<file path="config.mk">
export PLATFORM = ihp-sg13g2
export DESIGN_NAME = rd_burst_seq
export DESIGN_NICKNAME = d
export VERILOG_FILES = /design/src/rtl/rd_burst_pkg.sv /design/src/rtl/rd_fifo.sv /design/src/rtl/rd_burst_seq.sv
export SDC_FILE = /design/constraint.sdc
export NUM_CORES = 1
export LEC_CHECK = 0
export BUFFER_PORTS_ARGS = -buffer_cell sg13g2_buf_2
export CORE_UTILIZATION = 35
export CTS_BUF_LIST = sg13g2_buf_8
export DETAILED_ROUTE_END_ITERATION = 8
export PLACE_DENSITY = 0.51
export SETUP_SLACK_MARGIN = 0.1
export SYNTH_ARGS = -nofsm -noshare
export SYNTH_HDL_FRONTEND = slang
export SYNTH_SLANG_ARGS = --single-unit
export TNS_END_PERCENT = 10
</file>
<file path="constraint.sdc">
create_clock -name i_clk -period 1.35 [get_ports i_clk]
set_clock_uncertainty 0.1 [all_clocks]
set_input_delay 0.27 -clock i_clk [delete_from_list [all_inputs] [get_ports i_clk]]
set_output_delay 0.27 -clock i_clk [all_outputs]
set_load 0.02 [all_outputs]
</file>
<file path="src/rtl/rd_burst_pkg.sv">
// Shared state encoding and default parameters for the read-burst sequencer.
package rd_burst_pkg;

   localparam int unsigned DW_DEF    = 8;
   localparam int unsigned DEPTH_DEF = 4;
   localparam int unsigned TMO_DEF   = 15;

   typedef enum logic [2:0] {
      StIdle,
      StIssue,
      StWait,
      StFin,
      StErr
   } state_e;

endpackage

</file>
<file path="src/rtl/rd_fifo.sv">
// Synchronous FIFO holding returned read words until the consumer takes them.
module rd_fifo #(
   parameter int unsigned DW    = 8,
   parameter int unsigned DEPTH = 4
) (
   input  logic                       i_clk,
   input  logic                       i_rst,
   input  logic                       i_push,
   input  logic                       i_pop,
   input  logic [DW-1:0]              i_wdata,
   output logic [DW-1:0]              o_rdata,
   output logic [$clog2(DEPTH+1)-1:0] o_count,
   output logic                       o_full,
   output logic                       o_empty
);

   localparam int unsigned AW = $clog2(DEPTH);
   localparam int unsigned CW = $clog2(DEPTH + 1);

   logic [DW-1:0] r_mem [DEPTH];
   logic [AW-1:0] r_wptr;
   logic [AW-1:0] r_rptr;
   logic [CW-1:0] r_count;
   logic          w_wr;
   logic          w_rd;

   assign o_full  = (r_count == CW'(DEPTH));
   assign o_empty = (r_count == '0);
   assign o_count = r_count;
   assign o_rdata = r_mem[r_rptr];
   assign w_wr    = i_push && !o_full;
   assign w_rd    = i_pop && !o_empty;

   // Storage needs no reset; validity is tracked by r_count alone.
   always_ff @(posedge i_clk) begin
      if (w_wr) begin
         r_mem[r_wptr] <= i_wdata;
      end
   end

   always_ff @(posedge i_clk) begin
      if (i_rst) begin
         r_wptr  <= '0;
         r_rptr  <= '0;
         r_count <= '0;
      end else begin
         if (w_wr) r_wptr <= r_wptr + AW'(1);
         if (w_rd) r_rptr <= r_rptr + AW'(1);
         if (w_wr && !w_rd) begin
            r_count <= r_count + CW'(1);
         end else if (!w_wr && w_rd) begin
            r_count <= r_count - CW'(1);
         end
      end
   end

endmodule

</file>
<file path="src/rtl/rd_burst_seq.sv">
// Issues a burst of single outstanding reads, buffers returned words in a FIFO,
// and aborts with a sticky error if the reader stops answering.
module rd_burst_seq
   import rd_burst_pkg::*;
#(
   parameter int unsigned DW    = DW_DEF,
   parameter int unsigned DEPTH = DEPTH_DEF,
   parameter int unsigned TMO   = TMO_DEF
) (
   input  logic          i_clk,
   input  logic          i_rst,
   input  logic          i_start,
   input  logic [3:0]    i_burst_len,
   output logic          o_go,
   input  logic          i_ds,
   input  logic [DW-1:0] i_rdata,
   output logic          o_out_vld,
   output logic [DW-1:0] o_out_data,
   input  logic          i_out_rdy,
   output logic          o_busy,
   output logic          o_done,
   output logic          o_tmo_err
);

   localparam int unsigned CW = $clog2(DEPTH + 1);
   localparam int unsigned TW = $clog2(TMO + 1);

   state_e        r_state;
   state_e        w_next;
   logic [3:0]    r_len;
   logic [3:0]    r_cnt;
   logic [TW-1:0] r_tmo;
   logic          r_ds;
   logic [DW-1:0] r_rdata;
   logic          r_tmo_err;
   logic          r_zdone;

   logic          w_accept;
   logic          w_last;
   logic          w_push;
   logic          w_pop;
   logic          w_full;
   logic          w_empty;
   logic [CW-1:0] w_count;
   logic [DW-1:0] w_head;

   assign w_accept = (r_state == StIdle) && i_start;
   assign w_last   = ((r_cnt + 4'd1) == r_len);
   assign w_push   = (r_state == StWait) && r_ds;
   assign w_pop    = !w_empty && i_out_rdy;

   rd_fifo #(
      .DW    (DW),
      .DEPTH (DEPTH)
   ) u_fifo (
      .i_clk   (i_clk),
      .i_rst   (i_rst),
      .i_push  (w_push),
      .i_pop   (w_pop),
      .i_wdata (r_rdata),
      .o_rdata (w_head),
      .o_count (w_count),
      .o_full  (w_full),
      .o_empty (w_empty)
   );

   always_ff @(posedge i_clk) begin
      if (i_rst) begin
         r_state <= StIdle;
      end else begin
         r_state <= w_next;
      end
   end

   always_comb begin
      w_next = r_state;
      unique case (r_state)
         StIdle:  if (i_start && (i_burst_len != 4'd0)) w_next = StIssue;
         StIssue: if (!w_full) w_next = StWait;
         StWait: begin
            // A strobe arriving on the last allowed cycle still counts as an answer.
            if (r_ds) begin
               w_next = w_last ? StFin : StIssue;
            end else if ((r_tmo >= TW'(TMO - 1)) && !i_ds) begin
               w_next = StErr;
            end
         end
         StFin:   w_next = StIdle;
         StErr:   w_next = StIdle;
         default: w_next = StIdle;
      endcase
   end

   // ds is registered (and gated to WAIT) so the next launch lands two cycles after it.
   always_ff @(posedge i_clk) begin
      if (i_rst) begin
         r_len     <= '0;
         r_cnt     <= '0;
         r_tmo     <= '0;
         r_ds      <= 1'b0;
         r_rdata   <= '0;
         r_tmo_err <= 1'b0;
         r_zdone   <= 1'b0;
      end else begin
         r_ds    <= i_ds && (r_state == StWait);
         r_zdone <= w_accept && (i_burst_len == 4'd0);
         if (i_ds && (r_state == StWait)) r_rdata <= i_rdata;
         if (w_accept) begin
            r_len     <= i_burst_len;
            r_cnt     <= '0;
            r_tmo_err <= 1'b0;
         end
         if (w_push) r_cnt <= r_cnt + 4'd1;
         if (r_state != StWait) begin
            r_tmo <= '0;
         end else if (!r_ds) begin
            r_tmo <= r_tmo + TW'(1);
         end
         if ((r_state == StWait) && (w_next == StErr)) r_tmo_err <= 1'b1;
      end
   end

   always_comb begin
      o_go       = (r_state == StIssue) && (w_count < CW'(DEPTH));
      o_busy     = (r_state != StIdle);
      o_done     = (r_state == StFin) || r_zdone;
      o_tmo_err  = r_tmo_err;
      o_out_vld  = !w_empty;
      o_out_data = w_head;
   end

endmodule

</file>
Yosys cells after proc, flatten, opt, wreduce, memory -nomap -nowiden
Memories as Yosys holds them, arrays and structs flattened. A register that Yosys moved wholly into a read port is not among the register bits. Cells that the tools add are included.

Add/sub/neg operators: 6. $lt $le $gt $ge: 2. Equality and inequality tests: 7. Multiplexer cells: 16. Reduce and logical (&&, ||, !) cells: 28.

Operator list (number): two-way mux 3 bit (6); logical AND 1 bit (13); one-hot mux 3 bit (3 select lines) (1); adder 4 x 1 -> 4 bit, second input constant (2); two-way mux 4 bit (2); == test 3 x 2 -> 1 bit, second input constant (2); == test 3 bit, second input constant (2); zero test 3 bit (2); two-way mux 2 bit (3); nonzero test 2 bit (3); zero test 1 bit (5); adder 2 x 1 -> 2 bit, second input constant (2); == test 4 bit (1); >= comparator 4 bit, second input constant (1); zero test 4 bit (1); two-way mux 1 bit (4); nonzero test 4 bit (1); adder 3 x 1 -> 3 bit, second input constant (1); == test 3 x 1 -> 1 bit, second input constant (1); less-than comparator 3 bit, second input constant (1); inequality test 3 x 2 -> 1 bit, second input constant (1); nonzero test 3 bit (1); subtractor 3 x 1 -> 3 bit, second input constant (1); OR reduction 2 bit (1); logical OR 1 bit (1).

Bits in registers: 33. Memory bits (writable): 32. Bits of input ports: 17. Output and inout port bits: 13. Logic and storage cells: 71. Memories: 1.

Memories: u_fifo.r_mem (depth 4, bits a word 8, read ports 1, clocked after Yosys merged registers in 1, wr ports 1, RTL line rd_fifo.sv:20) `logic [DW-1:0] r_mem [DEPTH];`.

Logic depth before layout (Yosys ltp)
Gate-level depths: netlist of the first run.

Depth after elaboration: 8. Mapped depth: 6. Gate-level depth less buffers: 5.

Hierarchy
From an unflattened synthesis of the first run, not the netlist that was laid out.

Cell total of the unflattened synthesis: 278. Area, all modules: 5789.7 um2.

Modules (own cells, without submodules): rd_fifo (instances 1, cells an instance 134, area each 3458.2 um2, sequential area each 2008.5 um2); rd_burst_seq (instances 1, cells an instance 144, area each 2331.4 um2, sequential area each 1273.7 um2).

Least setup slack after synthesis of the first run
Ideal clock, no wire load.

Kind: reg-to-reg. Start point: register r_state[2]. End point: memory u_fifo.r_mem[0][0]. Library setup time: 122 ps. Arrival: 1062 ps. Required time: 1128 ps. Setup slack: 66 ps. Cell stages (with the launch flop): 6. Buffers on the path: 0. Period minus slack after synthesis: 1284 ps. Cells stage by stage: dfrbpq_1 -> nand2b_2 -> nor3_2 -> nand2_2 -> nor3_2 -> mux2_1.

Cells in the longest elaborated chain, start to end: 5.

RTL lines: start, declared (RTL line rd_burst_seq.sv:28) `state_e r_state;`; start signal, assigned (RTL line rd_burst_seq.sv:69) `r_state <= StIdle;`; start signal, assigned (RTL line rd_burst_seq.sv:71) `r_state <= w_next;`; == test 3 x 2 -> 1 bit (RTL line rd_burst_seq.sv:49) `assign w_push = (r_state == StWait) && r_ds;`; logical AND 1 bit (RTL line rd_burst_seq.sv:49); logical AND 1 bit (RTL line rd_fifo.sv:31) `assign w_wr = i_push && !o_full;`; two-way mux 1 bit (RTL line rd_fifo.sv:36) `if (w_wr) begin`; two-way mux 1 bit (implied by the code) (RTL line rd_fifo.sv:37) `r_mem[r_wptr] <= i_wdata;`; end, declared (RTL line rd_fifo.sv:20).

No other way between the ends.

Worst setup path after layout of the first run
Start point: register r_state[2]. End point: memory u_fifo.r_mem[2][1].

The elaborated chain is that of the path after synthesis.

==> flow_summary.toml, run 1 <==
[run_status]
status = "finished, violations left"
violations = "max-fanout violations"

[floorplan]
start_util = 0.358
row_count = 33
design.portCount = 30
core_area_um2 = 15700
taps = 0
dieHeight_um = 162
dieWidth_um = 162
dieArea_um2 = 26200

[min_path]
hold_start = "i_rdata[4]"
hold_path.class = "input pin to flop"
worstHoldPathCells = 3
hold_end = "r_rdata[4]"

[timing]
period_share = 0.924
hold_viol = 0
finalSetupTns_ps = 0
slew_viol_final = 0
rsz0062_at_grt = "true"
drv_fanout = 1
worstMarginPinSlew_ps = 215
setup_viol_count_final = 0
fmax_mhz = 802
max_slew_margin = 0.914
min_period_ps = 1250

[power_and_ir_drop]
max-vdd-ir-drop_mv = 12.9
power_uw = 4410
seqPwrFrac = 0.620
power.density_nw_per_um2 = 626
comb_power_share = 0.031
pwr-share-clk = 0.349
leakagePower_uw = 0.575
switchingPower_uw = 691
internal-power_uw = 3720
p_sw_frac = 0.157

[clock_network]
cts_root_buf = "buf_8"
numCtsBuffers = 17
clk_pin_slew_ps = 30
clk_path_buf_depth = 2
tritoncts = "built"
h-tree-depth = 4
cts_num_sinks = 67
clk_latency_ps = 230
hold_buffers = 0

[yosys]
netlist.area_leader.share = 0.582
synth_area_leader_cell = "dfrbpq_1"
synth.area.top_cells = "dfrbpq_1 (58%), mux2_1 (11%), mux4_1 (5.4%)"
yosysMostFrequentCell = "dfrbpq_1"
syn_inst = 270
syn_area_um2 = 5640
yosys-top-cells-count = "dfrbpq_1 (67), nand2_1 (37), mux2_1 (33)"
yosysSeqAreaShare = 0.582
synth.distinct_cells = 29
yosys_warnings = 1
synth_ff_type = "dfrbpq_1"
synth_area_per_cell_um2 = 20.9
ys_ff_latch = 67

[global_route]
grt_pass1_wl_um = 14200
grt_max_degree = 17
grt-ovfl-total = 0
grt_use_total = 0.0500
antenna_found_initial = 0
grt_pass1_vias = 2225

[critical_path]
crit_path_end_kind = "flop"
worstReg2RegEnd = "u_fifo.r_mem[2][1]"
critPathLaunchType = "flop"
r2r_slack_ps = 100
cp.arrival_ps = 1260
critical-path-max-stage-delay_ps = 190
r2r_start = "r_state[2]"
required_ps = 1360
crit_path_max_fanout = 8
worst_path_max_delay_cell = "nor3_2"
path_class = "flop to flop"
crit_chain = "nand2b_2 -> nor3_2 -> buf_1 -> nand4_1 -> buf_8 -> mux2_1"
critPathTopFamily = "simple AND/OR/NAND/NOR gates"
crit_buf_inv = 2
rr_worst_depth = 6

[detailed_routing]
first_pass_iters = 4
drc = 0
viasPerCell = 5.21
wl_per_cell_um = 22.2
initialDrtViolationCount = 106
vias = 2115
final_antenna_net_count = 0
routed_wl_um = 9030

[layout]
nets = 412
antenna_cells = 0
drive_above_1_share = 0.155
area_growth_pct = 24.8
num-fill-cells = 953

[placement]
dp_hpwl_um = 6350
gp_congestion = 0.493
io_buffers = 29

[flow_run]
maxCapViolations = 0
-- cell families after synthesis --
logic type | after synthesis | synth area share
buf+inv | 17 | 0.0212
other cells | 1 | 0.00129
mux | 41 | 0.160
flops | 67 | 0.582
compound gates | 32 | 0.0534
xor+xnor | 10 | 0.0257
simple gates | 102 | 0.157
-- routing by layer --
layer   global-route usage  vias to the layer above  wire [µm]  share of wire
Metal1                   -                     1195          -              -
Metal2               0.128                      890       5100           0.56
Metal3              0.0773                       30       3770           0.42
Metal4            0.000519                        0        162          0.018
Metal5                   0                        -          0              0
-- registers in the layout, summed over array words and instances, names as in the netlist, 2 cells and up, named ones only --
register / count
u_fifo.r_wptr: 2
u_fifo.r_mem: 32
r_len: 4
r_tmo: 4
r_rdata: 8
u_fifo.o_count: 3
r_state: 3
r_cnt: 4
u_fifo.r_rptr: 2
-- layout make-up --
class                           count  area [µm²]  share of cell area
Clock buffer                       17         401              0.0570
Clock inverter                     13        70.8              0.0101
Inverter                            6        32.7             0.00464
Multi-Input combinational cell    185        2240               0.319
Sequential cell                    67        3290               0.467
Tie cell                           67         486              0.0691
Timing Repair Buffer               51         517              0.0735
-- cells in the final DEF (no fill, tap or decap), types with 3 or more instances in the layout --
cell,count
a21o_1,3
a21oi_1,24
and2_1,6
buf_1,15
buf_2,30
buf_4,3
buf_8,19
dfrbpq_1,64
dfrbpq_2,3
inv_1,19
mux2_1,33
mux4_1,8
nand2_1,36
nand2b_1,6
nand3_1,7
nand3b_1,4
nand4_1,3
nor2_1,19
nor2b_1,5
nor3_1,4
nor3_2,3
o21ai_1,5
tiehi,67
xnor2_1,8
-- worst max path at each step --
stage	from	endpoint	slack [ps]	depth (start not counted)
after floorplan	r_state[2]	u_fifo.r_mem[0][0]	70	5
after global placement	r_state[2]	u_fifo.r_mem[1][4]	120	6
after detailed placement	r_state[2]	u_fifo.r_mem[1][2]	70	6
after CTS	flop	o_out_data[1]	70	3
after global routing	r_state[2]	u_fifo.r_mem[2][2]	30	6
final	r_state[2]	u_fifo.r_mem[2][1]	100	6
-- power groups by stage --
stage	Clock (µW)	Sequential, µW	Combinational, µW
floorplan	0	2750	88.9
detailed placement	0	2760	134
global route	1670	2730	157
global placement	0	2760	134
CTS	1570	2730	135
finish	1540	2730	138
-- worst min-delay path, delay by kind of cell --
| family | cells | cell delay (ps) |
|---|---|---|
| simple gates | 1 | 30 |
| compound gates | 1 | 50 |
| buf+inv | 1 | 60 |
-- timing repair --
| action | CTS | global route |
|---|---|---|
| cloned | 0 | 0 |
| resized for setup | 2 | 10 |
| pin swaps | 0 | 2 |
| setup endpoints to repair | 17 | 36 |
| setup buffers | 0 | 5 |
-- per-stage QoR --
step / setup WS [ps] / std cells / hold slack [ps] / instance area [µm²] / util
2_1_floorplan: 65.9 / 336 / 183 / 6120 / -
4_1_cts: 68.3 / 401 / 100 / 6930 / 0.440
3_5_place_dp: 73.4 / 371 / 201 / 6450 / 0.410
6_report: 102 / 406 / 114 / 7040 / 0.447
3_3_place_gp: 115 / 371 / 199 / 6450 / 0.410
5_1_grt: 28.5 / 406 / 103 / 7040 / 0.447
No activity file was read; power rests on OpenSTA's default activity.
==> run 2, diff against run 1 <==
--- a/config.mk
+++ b/config.mk
@@ -5,13 +5,16 @@
 export SDC_FILE = /design/constraint.sdc
 export NUM_CORES = 1
 export LEC_CHECK = 0
+export ABC_AREA = 1
 export BUFFER_PORTS_ARGS = -buffer_cell sg13g2_buf_2
 export CORE_UTILIZATION = 35
 export CTS_BUF_LIST = sg13g2_buf_8
 export DETAILED_ROUTE_END_ITERATION = 8
+export HOLD_SLACK_MARGIN = 0.03
 export PLACE_DENSITY = 0.51
 export SETUP_SLACK_MARGIN = 0.1
 export SYNTH_ARGS = -nofsm -noshare
 export SYNTH_HDL_FRONTEND = slang
+export SYNTH_HIERARCHICAL = 1
 export SYNTH_SLANG_ARGS = --single-unit
 export TNS_END_PERCENT = 10
==> flow_summary.toml, run 2 <==
[detailed_routing]
wl_per_cell_um = 19.1
wl_metal3_um = 4530
initialDrtViolationCount = 113
drc = 0
wl_metal2_um = 5300
viasPerCell = 5.05
routed_wl_um = 9910
final_antenna_net_count = 0
first_pass_iters = 4
dr_wl_metal4_um = 87
dr.max_layer_used = "Metal4"
vias = 2624

[yosys]
yosysSeqAreaShare = 0.563
synth.area.top_cells = "dfrbpq_1 (56%), nand2_1 (10%), o21ai_1 (7.5%)"
yosys-top-cells-count = "nand2_1 (81), dfrbpq_1 (67), o21ai_1 (48)"
ys_ff_latch = 67
yosys_warnings = 4
synth.distinct_cells = 25
synth_area_per_cell_um2 = 15.7
synth_ff_type = "dfrbpq_1"
syn_area_um2 = 5830
synth_area_leader_cell = "dfrbpq_1"
syn_inst = 372
yosysMostFrequentCell = "nand2_1"
netlist.area_leader.share = 0.563

[flow_run]
maxCapViolations = 0

[critical_path]
worst_path_max_delay_cell = "dfrbpq_2"
crit_path_end_kind = "output port"
critPathTopFamily = "flip-flops"
cp.arrival_ps = 900
required_ps = 980
crit_chain = "buf_8 -> a21oi_2 -> a22oi_1 -> buf_2"
critical-path-max-stage-delay_ps = 250
crit_buf_inv = 2
path_class = "flop to output port"
crit_path_max_fanout = 8
critPathLaunchType = "flop"

[layout]
drive_above_1_share = 0.250
layout_commonest_cell = "tiehi"
area_growth_pct = 29.1
final_cell_mix = "tiehi (67), dfrbpq_1 (61), nand2_1 (58)"
design_area_um2 = 7530
antenna_cells = 0
nets = 526
stdcell_count = 520
final_util = 0.469
num-fill-cells = 1019
reg_top3 = "u_fifo/r_mem (32), r_rdata (8)"
largest_reg_flops = 32
regMostFlops = "u_fifo/r_mem"

[global_route]
grt_pass1_vias = 2747
antenna_found_initial = 0
grt_max_degree = 17
grt_pass1_wl_um = 16200
grt_use_total = 0.0536
grt-ovfl-total = 0

[placement]
dp_hpwl_um = 7340
placedInstanceArea_um2 = 6630
dp.cells = 481
io_buffers = 29
gp_congestion = 0.476

[clock_network]
clk_path_buf_depth = 2
cts_num_sinks = 67
numCtsBuffers = 17
tritoncts = "built"
cts_root_buf = "buf_8"
clk_pin_slew_ps = 30
clk_latency_ps = 230
h-tree-depth = 4

[power_and_ir_drop]
max-vdd-ir-drop_mv = 6.47
power.density_nw_per_um2 = 627
leakagePower_uw = 0.556

[timing]
slew_viol_final = 0
setup_viol_count_final = 0
rsz0062_at_grt = "true"
period_share = 0.940
worstMarginPinSlew_ps = 184
fmax_mhz = 788
drv_fanout = 1
hold_viol = 0
max_slew_margin = 0.927
min_period_ps = 1270
finalSetupTns_ps = 0

[floorplan]
core_area_um2 = 16000
start_util = 0.363
dieArea_um2 = 26900
dieWidth_um = 164
taps = 0
dieHeight_um = 164
row_count = 33
design.portCount = 30

[min_path]
hold_path.class = "input pin to flop"

[run_status]
status = "finished, violations left"
violations = "max-fanout violations"
==> run 2: changes by cell type after synthesis, sizes merged, moves of 9 or more <==
| cell | delta |
|---|---|
| a22oi | +9 |
| inv | +44 |
| a21oi | +12 |
| mux2 | -33 |
| o21ai | +43 |
| nand2 | +50 |
==> run 2: logic make-up after synthesis <==
logic type	synth area share
other	0.00249
buffers and inverters	0.0775
AO/OA/AOI/OAI	0.148
XOR/XNOR	0.00747
AND/OR/NAND/NOR	0.201
flip-flops	0.563
==> run 2: area by class of cell <==
cell class                      count  area (µm²)  share of cell area
Sequential cell                    67        3290               0.438
Timing Repair Buffer               65         728              0.0967
Clock buffer                       17         401              0.0533
Inverter                           50         307              0.0407
Clock inverter                     13        70.8             0.00940
Multi-Input combinational cell    241        2240               0.298
Tie cell                           67         486              0.0646
==> run 2: power breakdown <==
group / switching, µW / internal, µW / total (µW)
registers: 37.5 / 2800 / 2840
clock network: 574 / 943 / 1520
logic: 217 / 145 / 362
==> run 2: worst paths after layout <==
path	slack (ps)	start	depth (start not counted)	to
worst min-delay path	120	i_burst_len[0]	3	r_len[0]
worst max-delay path	80	flop	4	o_out_data[6]
worst max register to register	90	r_state[0]	10	u_fifo/r_mem[3][6]
worst min register to register	180	r_rdata[3]	2	r_rdata[3]
==> run 2: timing repair <==
action                                  in CTS  in global routing
hold buffers                                 0                  0
setup buffers                                7                  2
endpoints found under the setup margin      44                 48
hold endpoints to repair                     0                  0
pin swaps                                    7                 22
gates resized for setup                     23                 51
==> run 2: per-stage QoR <==
step / hold slack (ps) / total power, µW / setup slack, ps
2_1_floorplan: 165 / 3060 / 52.4
3_3_place_gp: 176 / 3180 / 21.8
3_5_place_dp: 181 / 3180 / 0.381
4_1_cts: 112 / 4730 / 91.1
5_1_grt: 125 / 4900 / -3.72
6_report: 122 / 4720 / 81.3
==> run 2: worst register-to-register path, stage by stage, from the launching register on <==
cell	delay (ps)
dfrbpq_2	190
nor2_2	70
nand2_2	60
inv_4	30
nand2_2	60
a21oi_2	80
nand2_2	90
nor2_2	120
nand2_2	130
buf_8	120
o21ai_1	80
==> run 2: layer usage <==
metal / track usage / vias to the layer above
Metal1: - / 1480
Metal2: 0.125 / 1116
Metal3: 0.0921 / 28
Metal4: 0 / 0
Metal5: 0 / -
==> run 3, diff against run 2 <==
--- a/config.mk
+++ b/config.mk
@@ -12,6 +12,7 @@
 export DETAILED_ROUTE_END_ITERATION = 8
 export HOLD_SLACK_MARGIN = 0.03
 export PLACE_DENSITY = 0.51
+export RECOVER_POWER = 25
 export SETUP_SLACK_MARGIN = 0.1
 export SYNTH_ARGS = -nofsm -noshare
 export SYNTH_HDL_FRONTEND = slang
==> flow_summary.toml, run 3 (synthesized netlist as in run 2, its figures left out) <==
[global_route]
grt_pass1_wl_um = 16200
grt_use_total = 0.0536
antenna_found_initial = 0
grt-ovfl-total = 0
grt_max_degree = 17
grt_pass1_vias = 2747

[clock_network]
clk_latency_ps = 230
clk_pin_slew_ps = 30
cts_root_buf = "buf_8"
clk_path_buf_depth = 2
hold_buffers = 0
h-tree-depth = 4
numCtsBuffers = 17
cts_num_sinks = 67
tritoncts = "built"

[layout]
nets = 526
layout_commonest_cell = "tiehi"
largest_reg_flops = 32
stdcell_count = 520
regMostFlops = "u_fifo/r_mem"
antenna_cells = 0
drive_above_1_share = 0.246
final_cell_mix = "tiehi (67), dfrbpq_1 (61), nand2_1 (59)"
area_growth_pct = 29.0
num-fill-cells = 1020
reg_top3 = "u_fifo/r_mem (32), r_rdata (8)"

[power_and_ir_drop]
power.density_nw_per_um2 = 627
power_uw = 4720
max-vdd-ir-drop_mv = 6.47
leakagePower_uw = 0.556

[floorplan]
dieHeight_um = 164
design.portCount = 30
dieArea_um2 = 26900
row_count = 33
dieWidth_um = 164
taps = 0
start_util = 0.363
core_area_um2 = 16000

[timing]
setup_viol_count_final = 0
period_share = 0.940
slew_viol_final = 0
min_period_ps = 1270
fmax_mhz = 788
drv_fanout = 1
hold_viol = 0
max_slew_margin = 0.921
worstMarginPinSlew_ps = 198
fin_hold_ws_ps = 122
rsz0062_at_grt = "true"

[placement]
dp.cells = 481
io_buffers = 29
gp_congestion = 0.476
dp_hpwl_um = 7340

[run_status]
status = "finished, violations left"
violations = "max-fanout violations"

[flow_run]
maxCapViolations = 0

[detailed_routing]
routed_wl_um = 9900
drc = 0
viasPerCell = 5.07
first_pass_iters = 4
vias = 2637
initialDrtViolationCount = 108
wl_per_cell_um = 19.0
final_antenna_net_count = 0

[critical_path]
crit_buf_inv = 2
cp.arrival_ps = 900
path_class = "flop to output port"
crit_chain = "buf_8 -> a21oi_2 -> a22oi_1 -> buf_2"
worst_path_max_delay_cell = "dfrbpq_2"
crit_path_end_kind = "output port"
required_ps = 980
critPathLaunchType = "flop"
critical-path-max-stage-delay_ps = 250
critPathTopFamily = "flip-flops"
crit_path_max_fanout = 8

[min_path]
hold_path.class = "input pin to flop"
[run 3: report_power, final]
part	internal [µW]	switching (µW)
logic	144	216
clock network	943	574
registers	2800	37.6
total	3890	828
[run 3: timing repair]
action,4_1_cts,5_1_grt
pin swaps,7,22
resized for setup,23,51
setup endpoints to repair,44,48
setup buffers,7,2
[run 3: final cells by class]
| type | instances | area (µm²) | area share |
|---|---|---|---|
| Clock inverter | 13 | 70.8 | 0.00941 |
| Tie cell | 67 | 486 | 0.0647 |
| Clock buffer | 17 | 401 | 0.0533 |
| Multi-Input combinational cell | 241 | 2240 | 0.297 |
| Timing Repair Buffer | 65 | 726 | 0.0965 |
| Sequential cell | 67 | 3290 | 0.438 |
| Inverter | 50 | 307 | 0.0408 |
[run 3: worst reg2reg max path, stage delays in order, from the launching register on]
cell and delay (ps):
dfrbpq_2 190, nor2_2 70, nand2_2 60, inv_4 30, nand2_2 60, a21oi_2 80, nand2_2 90, nor2_2 120
nand2_2 130, buf_8 120, o21ai_1 80
[run 3: path summary, 6_finish.rpt]
check	startpoint	to	slack (ps)	cells after the start
setup / recovery	flop	o_out_data[6]	80	4
hold / removal	i_burst_len[0]	r_len[0]	120	3
setup reg to reg	r_state[0]	u_fifo/r_mem[3][6]	90	10
hold reg to reg	r_rdata[3]	r_rdata[3]	180	2
[run 3: stage by stage]
stage                util  setup WS (ps)  instance area (µm²)  setup TNS, ps
finish              0.469           81.4                 7520              0
global route        0.469          -3.72                 7520          -3.74
CTS                 0.451           91.1                 7240              0
detailed placement  0.413          0.381                 6630              0
global placement    0.413           21.8                 6630              0
floorplan               -           52.4                 6300              0
[run 3: layer usage]
layer	global-route usage	routed length (µm)	up-vias
Metal5	0	0	-
Metal4	0	129	0
Metal3	0.0921	4530	33
Metal2	0.125	5240	1125
Metal1	-	-	1479
